File: src/rtl/multiport_register_file.sv
// rtl/multiport_register_file.sv - 1-write/2-read register file with per-register pending flags
// Define RF_BYPASS_EN to forward same-cycle write data to a matching read.
module multiport_register_file #(
  parameter int DATA_W = 8,
  parameter int DEPTH  = 4,
  localparam int ADDR_W = (DEPTH > 2) ? $clog2(DEPTH) : 1
) (
  input  logic              clock,
  input  logic              reset,
  input  logic              wr_en,
  input  logic [ADDR_W-1:0] wr_addr,
  input  logic [DATA_W-1:0] wr_data,
  input  logic              rd_en_a,
  input  logic [ADDR_W-1:0] rd_addr_a,
  input  logic              rd_en_b,
  input  logic [ADDR_W-1:0] rd_addr_b,
  output logic [DATA_W-1:0] rd_data_a,
  output logic [DATA_W-1:0] rd_data_b,
  output logic              rd_valid_a,
  output logic              rd_valid_b,
  input  logic              rsv_en,
  input  logic [ADDR_W-1:0] rsv_addr,
  output logic [DEPTH-1:0]  pending
);

  typedef struct packed {
    logic              valid;
    logic [DATA_W-1:0] data;
  } rd_res_t;

  logic [DATA_W-1:0] regs [DEPTH];
  logic              wr_hit;
  logic              rsv_hit;
  rd_res_t           rd_a;
  rd_res_t           rd_b;

  function automatic logic in_range(input logic [ADDR_W-1:0] a);
    return int'(a) < DEPTH;
  endfunction

  // Reads see the pre-edge pending flags and register contents; a blocked
  // read leaves valid low so the output data register holds.
  function automatic rd_res_t read_port(input logic en, input logic [ADDR_W-1:0] addr);
    rd_res_t r;
    r = '0;
    if (en) begin
      if (!in_range(addr)) begin
        r.valid = 1'b1;
      end
`ifdef RF_BYPASS_EN
      else if (wr_hit && (wr_addr == addr)) begin
        r.valid = 1'b1;
        r.data  = wr_data;
      end
`endif
      else if (!pending[addr]) begin
        r.valid = 1'b1;
        r.data  = regs[addr];
      end
    end
    return r;
  endfunction

  always_comb begin
    wr_hit  = wr_en && in_range(wr_addr);
    rsv_hit = rsv_en && in_range(rsv_addr);
    rd_a    = read_port(rd_en_a, rd_addr_a);
    rd_b    = read_port(rd_en_b, rd_addr_b);
  end

  always_ff @(posedge clock) begin
    if (reset) begin
      for (int i = 0; i < DEPTH; i++) begin
        regs[i] <= '0;
      end
      pending    <= '0;
      rd_data_a  <= '0;
      rd_data_b  <= '0;
      rd_valid_a <= 1'b0;
      rd_valid_b <= 1'b0;
    end else begin
      if (wr_hit) begin
        regs[wr_addr]    <= wr_data;
        pending[wr_addr] <= 1'b0;
      end
      // Later assignment lets a same-index reserve win over the write's clear.
      if (rsv_hit) begin
        pending[rsv_addr] <= 1'b1;
      end
      rd_valid_a <= rd_a.valid;
      rd_valid_b <= rd_b.valid;
      if (rd_a.valid) begin
        rd_data_a <= rd_a.data;
      end
      if (rd_b.valid) begin
        rd_data_b <= rd_b.data;
      end
    end
  end

endmodule
File: config.mk
export PLATFORM = asap7
export DESIGN_NAME = multiport_register_file
export DESIGN_NICKNAME = d
export VERILOG_FILES = /design/src/rtl/multiport_register_file.sv
export SDC_FILE = /design/constraint.sdc
export NUM_CORES = 1
export LEC_CHECK = 0
export BUFFER_PORTS_ARGS = -buffer_cell BUFx2_ASAP7_75t_R
export CAP_MARGIN = 15
export CORE_MARGIN = 1
export CORE_UTILIZATION = 50
export CORNER = BC
export CTS_CLUSTER_SIZE = 40
export DETAILED_ROUTE_END_ITERATION = 7
export GPL_TIMING_DRIVEN = 0
export MAX_ROUTING_LAYER = M5
export PLACE_DENSITY_LB_ADDON = 0.1
export SLEW_MARGIN = 0
export SYNTH_ARGS = -nofsm -noshare
export SYNTH_HDL_FRONTEND = slang
export SYNTH_SLANG_ARGS = --single-unit
File: constraint.sdc
# times in ps, capacitances in fF
create_clock -name clock -period 455 [get_ports clock]
set_clock_uncertainty 10 [all_clocks]
set_input_delay 45.5 -clock clock [delete_from_list [all_inputs] [get_ports clock]]
set_output_delay 45.5 -clock clock [all_outputs]
set_load 3 [all_outputs]
==> results of run 1 <==
[logic make-up (layout without fill, tap and decap cells)]
| family | after synthesis | after routing |
|---|---|---|
| AND/OR/NAND/NOR | 103 | 103 |
| AO/OA/AOI/OAI | 122 | 122 |
| flip-flops | 54 | 54 |
| buffers and inverters | 69 | 115 |
[per-stage QoR]
stage	setup WS [ps]	cells
after global placement	267	452
after CTS	276	460
after floorplan	283	348
final	275	460
after global routing	270	460
after detailed placement	268	452
[worst paths after layout]
path | start | endpoint | slack [ps] | cells after the start
worst max register to register | pending[3]$_SDFF_PP0_ | rd_data_a[6]$_SDFFE_PP0P_ | 278 | 4
worst min register to register | regs[0][0]$_SDFFCE_PN0P_ | regs[0][0]$_SDFFCE_PN0P_ | 36 | 2
worst max-delay path | pending[3]$_SDFF_PP0_ | pending[3] | 275 | 2
worst min-delay path | wr_data[0] | regs[1][0]$_SDFFCE_PN0P_ | 10 | 3
[metal layers]
metal	global-route usage [%]	up-vias	wire length, µm
M7	-	-	0
M6	-	0	0
M5	2.01	0	21
M4	1.84	22	62
M3	16.5	175	404
M2	21.7	1700	385
M1	-	1298	-
[report_power, final]
group          leakage [nW]  internal [mW]  switching [mW]
sequential             8.84          0.190         0.00414
combinational          19.9         0.0368          0.0438
clock                 0.442         0.0214          0.0652
total                  29.2          0.248           0.113
[final cells by class]
cell class              count  share of cell area [%]
well taps                  66                    3.99
multi-input cells         225                    47.4
repair buffers             38                    5.75
clock inverters             3                    1.03
flip-flops and latches     54                    32.7
inverters                  48                    4.36
plain buffers              21                    4.02
clock buffers               5                   0.756
[state kept, by name, indices dropped and copies added (netlist names)]
register / count
rd_data_a: 8
rd_valid_a: 1
rd_data_b: 8
pending: 4
regs: 32
rd_valid_b: 1
[tightest hold or removal path, cell delays in order]
cell     delay, ps
BUFx2           12
NAND2x1         15
OAI21x1          8
[placed cells by master (no fill, tap or decap), drive strengths merged]
cell,n
BUF,64
DFFHQN,54
INV,50
AO21,36
OA211,32
OR3,27
NOR2,27
NAND2,25
OAI21,24
AO221,16
AND3,12
AND2,12
OA21,8
AO32,3
AOI22,2
OA22,1
CKINVDC,1
==> flow_metrics.tcl, run 1 <==
set metrics [dict create \
    status "finished, final reports clean" \
    yosys_warnings 1 \
    crit_chain "INVx1 > BUFx2" \
    port_buffers 38 \
    critPathArrivalTime_ps 124 \
    synth-simple-area-share_pct 21.5 \
    vias 3195 \
    rsz0062_at_grt "false" \
    finalSetupTns_ps 0 \
    cpLargestDelayFamily "flip-flops" \
    nFillCells 466 \
    ys_ff_latch 54 \
    cts_resized 0 \
    htree_levels 2 \
    synth_comb_area_leader "compound AO/OA/AOI/OAI gates" \
    fp.dieW_um 11.2 \
    dpl.hpwl_um 678 \
    fin_crit_sh_pct 39.5 \
    cap_viol_max_count 0 \
    placed_cell_area_um2 47.3 \
    period_needed_ps 180 \
    initial_core_util_pct 52.1 \
    synth_area_um2 42.6 \
    peakVddDrop_mv 2.09 \
    coreArea_um2 81.8 \
    clockRootBuffer "BUFx2" \
    final_core_util_pct 58.9 \
    postCtsSetupRepairBufs 0 \
    synth_seq_area_share_pct 36.9 \
    hold_buffers 0 \
    max_freq_mhz 5570 \
    synth_area_leaders "DFFHQNx1 37%, OA211x2 8.8%, AO21x1 6.6%, OAI21x1 6.6%, NOR2x1 5.5%" \
    ant_nets 0 \
    rows 33 \
    worstMarginPinSlew_ps 54.8 \
    pin_count 44 \
    cp_data_required_time_ps 400 \
    syn-mean-instance-area_um2 0.123 \
    drive_above_1_share_pct 31.5 \
    grt_max_degree 19 \
    multi_input_area_um2 22.9 \
    synth_compound_area_share_pct 32.1 \
    crit_type "reg -> out" \
    max-clock-path-buffers 2 \
    cts_tree "built" \
    synth_adder_area_share_pct 0 \
    clk_latency_ps 46 \
    maxSlewViolCount 0 \
    syn_inst 348 \
    syn2layout_area_growth_pct 13.0 \
    synth_area_leader_cell "DFFHQNx1" \
    slowest_delay_ps 50 \
    hold_class "in -> reg" \
    p_leak_nw 29.2 \
    start_kind "register" \
    via_per_inst 6.95 \
    maxSlewHeadroom_pct 82.9 \
    path_clk_slew_ps 40 \
    diodes 0 \
    fin_nets 415 \
    die_height_um 11.2 \
    hold_viol_final 0 \
    path_max_fanout 4 \
    cpMaxStageDelayCell "DFFHQNx1" \
    overflow 0 \
    routed_wl_um 874 \
    ys_async_sr_fraction_pct 0 \
    netlist_top_cells_count "54 x DFFHQNx1, 48 x INVx1, 32 x AO21x1, 32 x OA211x2" \
    dr.pass1.iters 4 \
    timing.hold.ws_ps 9.79 \
    yosysMostFrequentCell "DFFHQNx1" \
    total_power_mw 0.361 \
    final_design_area_no_fill_um2 48.2 \
    netlist.area_leader.share_pct 36.9 \
    grt_usage_pct 11.2 \
    ys.flop_type "DFFHQNx1" \
    drtIter0Drc 98 \
    synth_xor_area_share_pct 0 \
    die_area_um2 126 \
    cp-end-kind "output port" \
    wl_per_cell_um 1.90 \
    numCtsBuffers 5 \
    synthesis.nets 370 \
    worstPathBufferInverterCount 2 \
    power.density_nw_per_um2 7490 \
    place_congestion 0.620 \
    finalSetupViolCount 0 \
    regArea_um2 15.7 \
    ys_types 21 \
    cts_sinks 54 \
    grt_pass1_wl_um 1410 \
    grt_pass1_vias 2936 \
    drc 0 \
]
No activity file was read; power rests on OpenSTA's default activity.
==> run 2: changes to the inputs <==
clock period = 180 ps   (was 455 ps; I/O delays follow)
==> run 2 against run 1 <==
Effect of this change: via count grew 4.1%; routed wire length grew 3.8%; final area grew 4.9%; register-to-register slack lost 270 ps; total power grew to 2.6 times the previous value; sequential share of layout area shrank 1.5 points; critical endpoint is now rd_data_b[7]$_SDFFE_PP0P_.
==> flow_metrics.tcl, run 2 (synthesis results as in run 1) <==
set metrics [dict create \
    drtIter0Drc 117 \
    grt_usage_pct 11.7 \
    cp-end-kind "register" \
    syn2layout_area_growth_pct 18.5 \
    hold_viol_final 0 \
    reg2reg_from "pending[3]$_SDFF_PP0_" \
    cpMaxStageDelayCell "DFFHQNx1" \
    peakVddDrop_mv 5.13 \
    max-clock-path-buffers 2 \
    fin_crit_sh_pct 96.8 \
    die_area_um2 126 \
    reg2reg_slack_ps 6 \
    finalSetupViolCount 0 \
    routed_wl_um 907 \
    path_clk_slew_ps 41 \
    critPathArrivalTime_ps 201 \
    worstMarginPinSlew_ps 52.1 \
    pin_count 44 \
    final_design_area_no_fill_um2 50.5 \
    cts_resized 0 \
    cts_tree "built" \
    rows 33 \
    clk_latency_ps 46 \
    p_leak_nw 30.7 \
    reg_top3 "regs (32), rd_data_a (8), rd_data_b (8)" \
    cap_viol_max_count 0 \
    nFillCells 455 \
    numCtsBuffers 5 \
    cts_sinks 54 \
    period_needed_ps 174 \
    start_kind "register" \
    ant_nets 0 \
    crit_chain "AND2x2 > AO21x2 > AOI22x1 > OA211x2" \
    dr.pass1.iters 4 \
    final_cell_mix "85 x BUFx2, 54 x DFFHQNx1, 48 x INVx1, 32 x AO21x1, 32 x OA211x2" \
    initial_core_util_pct 52.1 \
    path_max_fanout 9 \
    finalSetupTns_ps 0 \
    grt_pass1_vias 3057 \
    cp_data_required_time_ps 207 \
    fp.dieW_um 11.2 \
    timing.hold.ws_ps 0.843 \
    placed_cell_area_um2 47.3 \
    port_buffers 38 \
    largest_register_ffs 32 \
    place_congestion 0.620 \
    status "finished, final reports clean" \
    place_ws_ps 9.14 \
    die_height_um 11.2 \
    diodes 0 \
    dpl.hpwl_um 678 \
    maxSlewHeadroom_pct 83.7 \
    final.setup.worst_slack_ps 5.71 \
    top_register "regs" \
    hold_end "rd_valid_b$_SDFF_PP0_" \
    coreArea_um2 81.8 \
    drive_above_1_share_pct 36.2 \
    fin_nets 446 \
    slowest_delay_ps 51 \
    min_path_cells 4 \
    htree_levels 2 \
    r2r_cells 4 \
    final_core_util_pct 61.8 \
    overflow 0 \
    power.density_nw_per_um2 18400 \
    via_per_inst 6.78 \
    max_freq_mhz 5740 \
    grt_pass1_wl_um 1470 \
    crit_type "reg -> reg" \
    wl_per_cell_um 1.85 \
    rsz0062_at_grt "false" \
    r2r-end "rd_data_b[7]$_SDFFE_PP0P_" \
    hold_class "in -> reg" \
    clockRootBuffer "BUFx2" \
    vias 3327 \
    final_common_cell "BUFx2" \
    maxSlewViolCount 0 \
    drc 0 \
    min_from "rd_en_b" \
    grt_max_degree 19 \
]
run 2: cell types whose count changed in the layout (fill, tap and decap cells not counted), sizes merged:
cell,before,now
BUF,64,94
AOI22,2,3
run 2: per-stage QoR:
stage	std cells	power, mW
2_1_floorplan	348	0.664
3_3_place_gp	452	0.709
3_5_place_dp	452	0.710
4_1_cts	488	0.927
5_1_grt	491	0.956
6_report	491	0.929
run 2: power by group:
group	leakage, nW	internal, mW	total (mW)	switching, mW
logic	21.4	0.105	0.221	0.116
registers	8.84	0.479	0.490	0.0105
clock network	0.442	0.0540	0.218	0.164
total	30.7	0.638	0.929	0.290
run 2: area by class of cell:
type	instances	area [µm²]	share of cell area [%]
buffer	21	1.94	3.84
clock buffer	5	0.365	0.721
clock inverter	3	0.496	0.981
inverter	48	2.10	4.15
multi-input combinational	226	23.0	45.5
sequential	54	15.7	31.2
tap	66	1.92	3.81
timing repair buffer	68	4.97	9.84
run 2: worst max-delay path by stage:
| stage | cells past startpoint | slack [ps] | endpoint | start |
|---|---|---|---|---|
| after floorplan | 4 | 23 | rd_data_a[0]$_SDFFE_PP0P_ | pending[3]$_SDFF_PP0_ |
| after global placement | 4 | 9 | rd_data_a[5]$_SDFFE_PP0P_ | pending[3]$_SDFF_PP0_ |
| after detailed placement | 4 | 9 | rd_data_a[2]$_SDFFE_PP0P_ | pending[3]$_SDFF_PP0_ |
| after CTS | 4 | 6 | rd_data_a[6]$_SDFFE_PP0P_ | pending[3]$_SDFF_PP0_ |
| after global routing | 4 | 2 | rd_data_b[1]$_SDFFE_PP0P_ | pending[3]$_SDFF_PP0_ |
| final | 4 | 6 | rd_data_b[7]$_SDFFE_PP0P_ | pending[3]$_SDFF_PP0_ |
run 2: what timing repair did:
item | 4_1_cts | 5_1_grt
setup buffers | 0 | 1
endpoints found under the hold margin | 44 | 1
setup endpoints to repair | 0 | 8
hold buffers | 28 | 1
run 2: layer usage:
layer / part of all wire [%] / routed length, µm / GRT usage, %
M2: 43 / 386 / 21.9
M3: 47 / 426 / 17.6
M4: 7.6 / 69 / 2.16
M5: 2.6 / 24 / 2.04
M6: 0 / 0 / -
M7: 0 / 0 / -
run 2: critical path, delay by kind of cell (launching register included):
family           cells  cell delay (ps)
flip-flops           1               51
AO/OA/AOI/OAI        3               81
AND/OR/NAND/NOR      1               21
